==> config.mk <==
export PLATFORM = ihp-sg13g2
export DESIGN_NAME = mult_sequencer
export DESIGN_NICKNAME = d
export VERILOG_FILES = /design/src/rtl/mult_sequencer.sv
export SDC_FILE = /design/constraint.sdc
export NUM_CORES = 1
export LEC_CHECK = 0
export CAP_MARGIN = 20
export CORE_UTILIZATION = 45
export DETAILED_ROUTE_END_ITERATION = 8
export DONT_BUFFER_PORTS = 1
export PLACE_DENSITY = 0.72
export SETUP_SLACK_MARGIN = 0.2
export SYNTH_ARGS = -nofsm -noshare
export SYNTH_HDL_FRONTEND = slang
export SYNTH_SLANG_ARGS = --single-unit
==> constraint.sdc <==
create_clock -name clk -period 6 [get_ports clk]
set_input_delay 0.9 -clock clk [delete_from_list [all_inputs] [get_ports clk]]
set_output_delay 0.9 -clock clk [all_outputs]
set_load 0.03 [all_outputs]
==> src/rtl/mult_sequencer.sv <==
// Sequential shift-add multiplier for a MIPS-style HI/LO unit.
// A start request latches operand magnitudes and the sign of the result.
// RUN then performs WIDTH shift-add steps, one per cycle.
// FIX applies the sign correction and writes HI/LO, and done pulses the cycle after.
// stall holds the pipeline when an mfhi/mflo would read a stale result.
module mult_sequencer #(
    parameter int WIDTH = 32
) (
    input  logic             clk,
    input  logic             rst_n,
    input  logic             start,
    input  logic             mult_sign,
    input  logic [WIDTH-1:0] src_a,
    input  logic [WIDTH-1:0] src_b,
    input  logic             hilo_read,
    output logic             busy,
    output logic             stall,
    output logic             done,
    output logic [WIDTH-1:0] hi,
    output logic [WIDTH-1:0] lo
);

    localparam int CW = (WIDTH > 1) ? $clog2(WIDTH) : 1;
    localparam logic [CW-1:0] LAST_COUNT = CW'(WIDTH - 1);
    localparam logic [CW-1:0] COUNT_ONE  = CW'(1);

    typedef enum logic [1:0] {
        IDLE = 2'd0,
        RUN  = 2'd1,
        FIX  = 2'd2
    } state_t;

    // Magnitude of an operand; the most-negative value maps to 2^(WIDTH-1)
    // as an unsigned number, which fits because the result is kept unsigned.
    function automatic logic [WIDTH-1:0] magnitude(input logic [WIDTH-1:0] value,
                                                    input logic             signed_mode);
        logic [WIDTH-1:0] mag;
        if (signed_mode && value[WIDTH-1]) begin
            mag = ~value + {{(WIDTH-1){1'b0}}, 1'b1};
        end else begin
            mag = value;
        end
        return mag;
    endfunction

    // Two's-complement negation of the full double-width product.
    function automatic logic [2*WIDTH-1:0] negate_wide(input logic [2*WIDTH-1:0] value);
        return ~value + {{(2*WIDTH-1){1'b0}}, 1'b1};
    endfunction

    state_t             state_r;
    state_t             state_next_s;
    logic [CW-1:0]      count_r;
    logic [WIDTH-1:0]   mcand_r;
    logic [2*WIDTH-1:0] product_r;
    logic               neg_r;
    logic [WIDTH-1:0]   hi_r;
    logic [WIDTH-1:0]   lo_r;
    logic               done_r;

    logic               last_step_s;
    logic [WIDTH:0]     addend_s;
    logic [WIDTH:0]     sum_s;
    logic [2*WIDTH-1:0] product_next_s;
    logic [2*WIDTH-1:0] result_s;

    assign last_step_s = (count_r == LAST_COUNT);

    // Next-state decode: a start is only honoured from IDLE, so requests
    // arriving while busy are dropped without touching the latched operands.
    always_comb begin
        state_next_s = state_r;
        case (state_r)
            IDLE: begin
                if (start) begin
                    state_next_s = RUN;
                end else begin
                    state_next_s = IDLE;
                end
            end
            RUN: begin
                if (last_step_s) begin
                    state_next_s = FIX;
                end else begin
                    state_next_s = RUN;
                end
            end
            FIX: begin
                state_next_s = IDLE;
            end
            default: begin
                state_next_s = IDLE;
            end
        endcase
    end

    // State register with synchronous active-low reset.
    always_ff @(posedge clk) begin
        if (!rst_n) begin
            state_r <= IDLE;
        end else begin
            state_r <= state_next_s;
        end
    end

    // One shift-add step: the upper half plus the conditional addend is
    // computed WIDTH+1 bits wide so the carry shifts into the product.
    // The multiplier sits in the low half and is consumed LSB first.
    always_comb begin
        addend_s       = {(WIDTH+1){1'b0}};
        sum_s          = {(WIDTH+1){1'b0}};
        product_next_s = {(2*WIDTH){1'b0}};
        if (product_r[0]) begin
            addend_s = {1'b0, mcand_r};
        end else begin
            addend_s = {(WIDTH+1){1'b0}};
        end
        sum_s          = {1'b0, product_r[2*WIDTH-1:WIDTH]} + addend_s;
        product_next_s = {sum_s, product_r[WIDTH-1:1]};
    end

    // Sign correction applied in FIX to the unsigned magnitude product.
    always_comb begin
        result_s = product_r;
        if (neg_r) begin
            result_s = negate_wide(product_r);
        end else begin
            result_s = product_r;
        end
    end

    // Datapath: operand capture, iteration, result write-back and done pulse.
    always_ff @(posedge clk) begin
        if (!rst_n) begin
            count_r   <= {CW{1'b0}};
            mcand_r   <= {WIDTH{1'b0}};
            product_r <= {(2*WIDTH){1'b0}};
            neg_r     <= 1'b0;
            hi_r      <= {WIDTH{1'b0}};
            lo_r      <= {WIDTH{1'b0}};
            done_r    <= 1'b0;
        end else begin
            done_r <= (state_r == FIX);
            case (state_r)
                IDLE: begin
                    if (start) begin
                        mcand_r   <= magnitude(src_a, mult_sign);
                        product_r <= {{WIDTH{1'b0}}, magnitude(src_b, mult_sign)};
                        neg_r     <= mult_sign & (src_a[WIDTH-1] ^ src_b[WIDTH-1]);
                        count_r   <= {CW{1'b0}};
                    end else begin
                        count_r   <= count_r;
                    end
                end
                RUN: begin
                    product_r <= product_next_s;
                    count_r   <= count_r + COUNT_ONE;
                end
                FIX: begin
                    hi_r <= result_s[2*WIDTH-1:WIDTH];
                    lo_r <= result_s[WIDTH-1:0];
                end
                default: begin
                    count_r <= {CW{1'b0}};
                end
            endcase
        end
    end

    assign busy  = (state_r != IDLE);
    assign stall = hilo_read & (busy | start);
    assign done  = done_r;
    assign hi    = hi_r;
    assign lo    = lo_r;

endmodule

==> results.py, run 1 <==
metrics = {
    "yosys": {
        "yosysMostFrequentCell": "nand2_1",
        "seq_area_frac_synth": 0.375,
        "synth_flop_cell": "dfrbpq_1",
        "yosys-top-cells-count": "209 x nand2_1, 179 x nor2_1, 170 x o21ai_1",
        "syn_inst": 1629,
        "ys_ff_latch": 169,
        "synth_area_um2": 22100,
        "yosysTopAreaCell": "dfrbpq_1",
        "synth_top_area_share": 0.375,
        "synth_warnings": 1,
        "synth_cell_types": 33,
        "synth.avg_cell_area_um2": 13.5,
        "synth.area.top_cells": "dfrbpq_1 38%, o21ai_1 7.0%, nand2_1 6.9%, xnor2_1 6.8%, nor2_1 5.9%",
    },
    "layout": {
        "fin_cells": 1829,
        "antenna_cells": 0,
        "syn_to_final_growth_pct": 11.4,
        "drive_gt1_frac": 0.0312,
        "layout.nets": 1891,
    },
    "pwr": {
        "pwr_density_cell_nw_per_um2": 123,
        "p_leak_nw": 1590,
        "power.internal_mw": 2.46,
        "pwr-share-comb": 0.079,
        "pwr-share-seq": 0.531,
        "switching_share": 0.189,
        "peakVddDrop_mv": 2.28,
        "p_sw_uw": 572,
        "p_clk_frac": 0.390,
    },
    "grt": {
        "grt.total_usage": 0.0918,
        "antenna_found_initial": 0,
        "grt_overflow": 0,
        "grt_max_degree": 17,
        "grt_pass1_vias": 11200,
        "grt_pass1_wl_mm": 72.0,
    },
    "drt": {
        "ant_nets": 0,
        "avgViaCountPerCell": 6.06,
        "vias": 11100,
        "drt_iter0_drc": 642,
        "drc": 0,
        "wl_per_cell_um": 25.1,
        "drt-pass1-iter-count": 5,
        "postRouteWirelength_mm": 45.9,
    },
    "placed_design": {
        "io_buffers": 0,
        "numPlacedInstances": 1771,
        "dp_hpwl_mm": 37.0,
        "place.gp.congestion": 0.532,
    },
    "cts": {
        "cts_hold_buf": 0,
        "cts.reportedPaths.clkPinSlew_ps": 30,
        "clock_latency_ps": 380,
        "numCtsBuffers": 49,
        "cts_buffer_depth": 3,
        "cts_resized": 0,
        "post-cts-setup-buffers": 0,
        "htree_levels": 5,
        "clkSinkCount": 169,
        "root_buffer": "buf_8",
        "cts_tree": "done",
    },
    "critical_path": {
        "critPathLaunchType": "flip-flop",
        "path_cells": "buf_1 -> buf_1 -> buf_1 -> buf_1 -> buf_1 -> buf_1 -> buf_1 -> nand2_1 -> xor2_1 -> nor2_1 -> nand3_1 -> a22oi_1 -> a21o_1 -> nand3b_1 -> and4_1 -> or3_1",
        "critPathMaxFanout": 8,
        "cpMostUsedCell": "buf_1",
        "required_ps": 6260,
        "critPathSlowestCell": "dfrbpq_1",
        "critPathKind": "reg -> reg",
        "max_stage_delay_ps": 240,
        "worstPathArrival_ps": 2930,
        "end_kind": "flip-flop",
        "worst-path-buf-inv": 7,
        "cp_top_family": "buffers and inverters",
    },
    "floorplanning": {
        "dieWidth_um": 256,
        "die_h_um": 256,
        "start_util": 0.456,
        "core-area_um2": 48400,
        "die-area_um2": 65700,
        "rows": 58,
        "nWellTaps": 0,
        "ios": 136,
    },
    "sta": {
        "rsz0062_at_grt": "no",
        "slew_viol_final": 0,
        "tns_ps": 0,
        "skew_ps": 10.0,
        "period_minus_slack_ps": 2680,
        "setup_viol": 0,
        "hold_viol": 0,
        "fmax_mhz": 374,
        "worstMarginPinSlew_ps": 435,
        "slew_headroom": 0.827,
        "drv_fanout": 1,
        "fin_crit_sh": 0.446,
    },
    "run_status": {
        "violations": "max-fanout violations",
        "status": "finished, violations left",
    },
    "worst_hold_path": {
        "worstHoldPathType": "reg -> reg",
    },
    "job": {
        "maxCapViolCount": 0,
    },
}
## layout by cell type, fill, tap and decap left out, drive strengths merged, types with 30 or more instances in the layout
| master | netlist | final |
|---|---|---|
| nor3 | 81 | 81 |
| o21ai | 170 | 170 |
| tiehi | 1 | 169 |
| a21oi | 103 | 103 |
| buf | 160 | 183 |
| nand3 | 31 | 31 |
| xnor2 | 103 | 103 |
| inv | 48 | 57 |
| xor2 | 83 | 83 |
| nor2 | 179 | 179 |
| or2 | 30 | 30 |
| nand2 | 209 | 209 |
| nor2b | 32 | 32 |
| dfrbpq | 169 | 169 |
| a22oi | 67 | 67 |
## flip-flops by register name, summed over array words and instances (netlist names)
register / flops
state_r: 2
neg_r: 1
done: 1
lo: 32
mcand_r: 32
hi: 32
count_r: 5
product_r: 64
## per-stage QoR
step | instance area [um2] | worst slack (ps) | hold slack (ps) | total power, mW | utilization
after detailed placement | 23000 | 3190 | 299 | 1.86 | 0.476
after CTS | 24600 | 3360 | 307 | 3.04 | 0.508
after global placement | 23000 | 3250 | 294 | 1.85 | 0.476
after floorplan | 23300 | 3540 | 277 | 1.81 | -
final | 24600 | 3320 | 307 | 3.03 | 0.508
after global routing | 24600 | 3120 | 333 | 3.13 | 0.508
## power groups by stage
stage | Sequential, mW | Clock (mW) | Combinational (mW)
floorplan | 1.59 | 0 | 0.211
global placement | 1.62 | 0 | 0.231
detailed placement | 1.62 | 0 | 0.236
CTS | 1.61 | 1.19 | 0.238
global route | 1.61 | 1.25 | 0.271
finish | 1.61 | 1.18 | 0.240
## per-layer routing
layer	track usage	share of wire	wire length [um]	up-vias
Metal5	0	0.00078	36	-
Metal4	0.00224	0.030	1360	3
Metal3	0.163	0.49	22600	240
Metal2	0.205	0.48	21900	5013
Metal1	-	-	-	5823
## cell type report
| type | count | area [um2] |
|---|---|---|
| Multi-Input combinational cell | 1251 | 12300 |
| Inverter | 48 | 261 |
| Clock buffer | 49 | 1500 |
| Tie cell | 169 | 1230 |
| Sequential cell | 169 | 8280 |
| Clock inverter | 9 | 49.0 |
| Fill cell | 2859 | 23800 |
| Timing Repair Buffer | 134 | 973 |
## final timing paths
| kind | slack, ps | endpoint | cells past startpoint | start |
|---|---|---|---|---|
| max | 3320 | product_r[59]$_SDFFE_PN0P_ | 16 | product_r[0]$_SDFFE_PN0P_ |
| min | 310 | product_r[43]$_SDFFE_PN0P_ | 2 | product_r[43]$_SDFFE_PN0P_ |
| max reg2reg | 3320 | product_r[59]$_SDFFE_PN0P_ | 16 | product_r[0]$_SDFFE_PN0P_ |
| min reg2reg | 310 | product_r[43]$_SDFFE_PN0P_ | 2 | product_r[43]$_SDFFE_PN0P_ |
## tightest hold or removal path: cells and delay by family (launching register included)
kind / cells / cell delay, ps
and+or+nand+nor: 1 / 40
AOI/OAI and AO/OA: 1 / 40
DFF: 1 / 190
## logic make-up after synthesis
logic type | after synthesis | share of synthesized area
AOI/OAI and AO/OA | 366 | 0.161
xor gates and xnor gates | 186 | 0.122
buffers and inverters | 208 | 0.0673
DFF | 169 | 0.375
muxes | 3 | 0.00247
other | 1 | 0.000329
and+or+nand+nor | 696 | 0.271
(Power assumes the default switching activity.)
==> inputs of run 2 (changes only) <==
- clock period: 6 -> 2.75 ns (I/O delays scaled with it)
==> results.py, run 2 (synthesis gave the netlist of run 1 again) <==
metrics = {
    "cts": {
        "clkSinkCount": 169,
        "cts_buffer_depth": 3,
        "cts.reportedPaths.clkPinSlew_ps": 30,
        "post-cts-setup-buffers": 0,
        "cts_hold_buf": 0,
        "numCtsBuffers": 49,
        "htree_levels": 5,
        "root_buffer": "buf_8",
        "clock_latency_ps": 380,
        "cts_resized": 0,
        "cts_tree": "done",
    },
    "floorplanning": {
        "ios": 136,
        "core-area_um2": 48400,
        "start_util": 0.456,
        "die_h_um": 256,
        "nWellTaps": 0,
        "dieWidth_um": 256,
        "rows": 58,
        "die-area_um2": 65700,
    },
    "sta": {
        "tns_ps": 0,
        "slew_viol_final": 0,
        "fmax_mhz": 422,
        "slew_headroom": 0.810,
        "setup_viol": 0,
        "drv_fanout": 1,
        "worstMarginPinSlew_ps": 477,
        "rsz0062_at_grt": "no",
        "hold_viol": 0,
        "period_minus_slack_ps": 2370,
        "skew_ps": 21.1,
        "fin_crit_sh": 0.863,
    },
    "pwr": {
        "pwr_density_cell_nw_per_um2": 269,
        "p_leak_nw": 1590,
        "power_mw": 6.61,
        "peakVddDrop_mv": 6.86,
    },
    "critical_path": {
        "r2r_setup_slack_ps": 380,
        "r2r-end": "product_r[59]$_SDFFE_PN0P_",
        "worstPathArrival_ps": 2630,
        "r2r_start": "product_r[32]$_SDFFE_PN0P_",
        "reg2reg_depth": 10,
        "critPathMaxFanout": 6,
        "critPathKind": "reg -> reg",
        "required_ps": 3000,
        "critPathLaunchType": "flip-flop",
        "end_kind": "flip-flop",
    },
    "grt": {
        "grt_pass1_wl_mm": 73.6,
        "grt_max_degree": 17,
        "grt_pass1_vias": 11400,
        "grt.total_usage": 0.0936,
        "antenna_found_initial": 0,
        "grt_overflow": 0,
    },
    "worst_hold_path": {
        "hold_path_depth": 2,
        "hp-start": "rst_n",
        "worstHoldPathType": "in -> reg",
        "holdPathEnd": "lo[18]$_SDFFE_PN0P_",
    },
    "placed_design": {
        "place.gp.congestion": 0.533,
        "postPlaceCellArea_um2": 23000,
        "io_buffers": 0,
        "dp_hpwl_mm": 37.7,
    },
    "run_status": {
        "status": "finished, violations left",
        "violations": "max-fanout violations",
    },
    "layout": {
        "drive_gt1_frac": 0.0349,
        "fill_cells": 2845,
        "layout_commonest_cell": "nand2_1",
        "largest-register": "product_r",
        "fin_area_um2": 24600,
        "layout.nets": 1894,
        "final_cell_mix": "209 x nand2_1, 179 x nor2_1, 170 x o21ai_1, 169 x dfrbpq_1, 169 x tiehi",
        "antenna_cells": 0,
        "largest_reg_flops": 64,
        "syn_to_final_growth_pct": 11.6,
    },
    "drt": {
        "ant_nets": 0,
        "drc": 0,
        "vias": 11200,
        "wl_per_cell_um": 25.5,
        "postRouteWirelength_mm": 46.6,
        "avgViaCountPerCell": 6.10,
        "drt_iter0_drc": 627,
        "drt-pass1-iter-count": 5,
    },
    "job": {
        "maxCapViolCount": 0,
    },
}
## run 2: cell count changes in the layout (fill, tap and decap cells not counted)
cell | previous run | this run
buf_1 | 134 | 130
buf_2 | 0 | 7
## run 2: stage by stage
stage                util  worst slack [ps]  std cells  hold slack [ps]
global route        0.509               213       1832             97.3
floorplan               -               755       1797              277
detailed placement  0.476               416       1772              302
finish              0.509               378       1832              130
CTS                 0.508               430       1830              126
global placement    0.476               473       1772              298
## run 2: worst max-delay path by stage
| stage | start | end | slack (ps) | depth (start not counted) |
|---|---|---|---|---|
| after detailed placement | src_b[0] | product_r[30]$_SDFFE_PN0P_ | 420 | 10 |
| after global placement | src_b[0] | product_r[30]$_SDFFE_PN0P_ | 470 | 10 |
| after floorplan | product_r[0]$_SDFFE_PN0P_ | hi[28]$_SDFFE_PN0P_ | 760 | 13 |
| final | product_r[32]$_SDFFE_PN0P_ | product_r[59]$_SDFFE_PN0P_ | 380 | 10 |
| after global routing | product_r[32]$_SDFFE_PN0P_ | product_r[55]$_SDFFE_PN0P_ | 210 | 10 |
| after CTS | product_r[1]$_SDFFE_PN0P_ | hi[28]$_SDFFE_PN0P_ | 430 | 10 |
## run 2: layout make-up
class / count / area [um2] / share of cell area
sequential: 169 / 8280 / 0.336
timing repair buffer: 137 / 1010 / 0.0409
clock inverter: 9 / 49.0 / 0.00199
clock buffer: 49 / 1500 / 0.0611
tie: 169 / 1230 / 0.0498
multi-input combinational: 1251 / 12300 / 0.499
inverter: 48 / 261 / 0.0106
## run 2: worst max-delay path, cell delays in order, from the launching register on
cell and delay, ps:
dfrbpq_1 240, a22oi_1 140, o21ai_1 110, a221oi_1 290
nor4_1 130, nor4_1 410, o21ai_1 290, a21o_1 200
nand3b_1 160, and4_1 140, or3_1 120
## run 2: metal layers
metal	track usage	vias up	routed length, um
Metal5	0	-	31
Metal4	0.000132	7	1120
Metal3	0.168	233	22900
Metal2	0.210	5109	22600
Metal1	-	5825	-
## run 2: power by group
group	internal (mW)	total, mW	switching (mW)
logic	0.199	0.532	0.332
registers	3.43	3.51	0.0795
clock network	1.74	2.57	0.836
total	5.36	6.61	1.25
==> inputs of run 3 (changes only) <==
- ABC_AREA: not set -> 1
==> results.py, run 3 <==
metrics = {
    "layout": {
        "fin_area_um2": 24400,
        "drive_gt1_frac": 0.0798,
        "largest-register": "product_r",
        "layout_commonest_cell": "buf_1",
        "fin_cells": 1917,
        "syn_to_final_growth_pct": 22.8,
        "largest_reg_flops": 64,
        "fill_cells": 2384,
        "layout.nets": 1978,
        "multi_input_area_um2": 10200,
        "final_cell_mix": "275 x buf_1, 227 x nand2_1, 172 x o21ai_1, 169 x tiehi, 168 x dfrbpq_1",
        "antenna_cells": 0,
        "fin_util": 0.561,
        "seq_area_um2": 8280,
    },
    "critical_path": {
        "critPathMaxFanout": 2,
        "critPathLaunch": "product_r[0]$_SDFFE_PN0P_",
        "cp_top_family": "buffers and inverters",
        "r2r_start": "product_r[0]$_SDFFE_PN0P_",
        "worstPathArrival_ps": 3540,
        "worst-path-buf-inv": 32,
        "cpMostUsedCell": "buf_1",
        "required_ps": 3000,
        "max_stage_delay_ps": 230,
        "r2r_setup_slack_ps": -540,
        "critPathKind": "reg -> reg",
        "critPathLaunchType": "flip-flop",
        "critPathSlowestCell": "dfrbpq_2",
        "end_kind": "flip-flop",
    },
    "job": {
        "maxCapViolCount": 0,
    },
    "yosys": {
        "seq_area_frac_synth": 0.416,
        "synth_top_area_share": 0.416,
        "synth_area_um2": 19900,
        "synth.avg_cell_area_um2": 13.5,
        "synth.area.top_cells": "dfrbpq_1 42%, nand2_1 8.8%, xnor2_1 7.9%, o21ai_1 7.8%, a21oi_1 7.8%",
        "ys_ff_latch": 169,
        "synth_warnings": 1,
        "yosysMostFrequentCell": "nand2_1",
        "syn_inst": 1478,
        "yosysTopAreaCell": "dfrbpq_1",
        "synth_cell_types": 33,
        "yosys-top-cells-count": "242 x nand2_1, 172 x o21ai_1, 171 x a21oi_1",
        "synth_flop_cell": "dfrbpq_1",
    },
    "placed_design": {
        "postPlaceCellArea_um2": 21800,
        "dp_slack_ps": -157,
        "place.gp.congestion": 0.498,
        "numPlacedInstances": 1726,
        "dp_hpwl_mm": 33.3,
        "io_buffers": 0,
    },
    "drt": {
        "ant_nets": 0,
        "avgViaCountPerCell": 5.76,
        "wl_metal4_mm": 2.74,
        "drc": 0,
        "vias": 11000,
        "drt-pass1-iter-count": 5,
        "wl_per_cell_um": 23.7,
        "wl_metal2_mm": 24.0,
        "metal3_length_mm": 18.6,
        "drt_iter0_drc": 726,
        "postRouteWirelength_mm": 45.4,
    },
    "worst_hold_path": {
        "worstHoldPathType": "in -> reg",
        "hp-start": "src_b[31]",
    },
    "floorplanning": {
        "die-area_um2": 60200,
        "ios": 136,
        "die_h_um": 245,
        "start_util": 0.457,
        "rows": 55,
        "nWellTaps": 0,
        "core-area_um2": 43600,
        "dieWidth_um": 245,
    },
    "grt": {
        "grt_pass1_wl_mm": 69.0,
        "grt_overflow": 0,
        "grt_pass1_vias": 10500,
        "antenna_found_initial": 0,
        "grt_max_degree": 103,
        "grt.total_usage": 0.0963,
    },
    "cts": {
        "clkSinkCount": 169,
        "htree_levels": 5,
        "root_buffer": "buf_8",
        "cts.reportedPaths.clkPinSlew_ps": 30,
        "clock_latency_ps": 380,
        "cts_hold_buf": 0,
        "cts_buffer_depth": 3,
        "numCtsBuffers": 49,
        "cts_tree": "done",
    },
    "sta": {
        "worstMarginPinSlew_ps": 368,
        "rsz0062_at_grt": "yes",
        "drv_fanout": 1,
        "setup_viol": 36,
        "fin_ws_ps": -537,
        "slew_viol_final": 0,
        "fmax_mhz": 304,
        "slew_headroom": 0.853,
        "hold_viol": 0,
        "fin_crit_sh": 1.20,
        "period_minus_slack_ps": 3290,
        "skew_ps": 12.2,
        "tns_ps": -8250,
    },
    "pwr": {
        "p_sw_mw": 1.30,
        "power.internal_mw": 5.43,
        "p_leak_nw": 1330,
        "pwr-share-seq": 0.518,
        "p_clk_frac": 0.384,
        "pwr_density_cell_nw_per_um2": 275,
        "peakVddDrop_mv": 13.8,
        "pwr-share-comb": 0.098,
        "switching_share": 0.193,
    },
    "run_status": {
        "status": "finished, violations left",
        "violations": "max-fanout violations, negative setup slack",
    },
}
-- run 3: changes by cell type after synthesis, sizes merged, moves of 24 or more --
| cell | before | now |
|---|---|---|
| inv | 48 | 159 |
| nand3 | 31 | 56 |
| nor2 | 179 | 118 |
| nand2 | 209 | 252 |
| nor3 | 81 | 37 |
| or2 | 30 | 1 |
| buf | 160 | 86 |
| nor2b | 32 | 8 |
| a21oi | 103 | 171 |
| xor2 | 83 | 18 |
-- run 3: stage by stage --
step / power (mW) / hold slack (ps)
after floorplan: 3.92 / 270
after global placement: 4.05 / 279
after detailed placement: 4.06 / 290
after CTS: 6.69 / 107
after global routing: 6.94 / 107
final: 6.73 / 151
-- run 3: logic make-up after synthesis --
kind of cell    synth area share
simple gates               0.220
compound gates             0.192
flops                      0.416
xor+xnor                  0.0926
buf+inv                   0.0800
other cells             0.000365
-- run 3: layer usage --
layer | vias up | track usage | share of wire
Metal1 | 5703 | - | -
Metal2 | 4940 | 0.249 | 0.53
Metal3 | 384 | 0.145 | 0.41
Metal4 | 6 | 0.00324 | 0.060
Metal5 | - | 0 | 0.00095
-- run 3: what timing repair did --
action / 4_1_cts / 5_1_grt
pin swaps: 12 / 32
setup buffers: 76 / 56
resized for setup: 13 / 32
setup endpoints to repair: 37 / 63
-- run 3: worst register-to-register path, delay by kind of cell, from the launching register on --
family                 cells  stage delay [ps]
XOR/XNOR                   1               90
buffers and inverters     32             2200
AND/OR/NAND/NOR            6              570
flip-flops                 1              230
AO/OA/AOI/OAI              1               60
-- run 3: final timing paths --
check,endpoint,cells after the start
setup / recovery,lo[9]$_SDFFE_PN0P_,40
hold / removal,product_r[31]$_SDFFE_PN0P_,2
setup reg to reg,lo[9]$_SDFFE_PN0P_,40
hold reg to reg,count_r[3]$_SDFFE_PN0P_,2
-- run 3: layout make-up --
| class | count | share of cell area |
|---|---|---|
| multi-input combinational | 1063 | 0.416 |
| sequential | 169 | 0.339 |
| timing repair buffer | 298 | 0.0911 |
| clock buffer | 50 | 0.0618 |
| tie | 169 | 0.0502 |
| inverter | 159 | 0.0402 |
| clock inverter | 9 | 0.00200 |
-- run 3: power by group through the flow --
stage,Sequential (mW),Clock [mW],Combinational [mW]
after floorplan,3.49,0,0.423
after global placement,3.51,0,0.535
after detailed placement,3.51,0,0.543
after CTS,3.49,2.60,0.607
after global routing,3.49,2.72,0.728
final,3.49,2.58,0.658
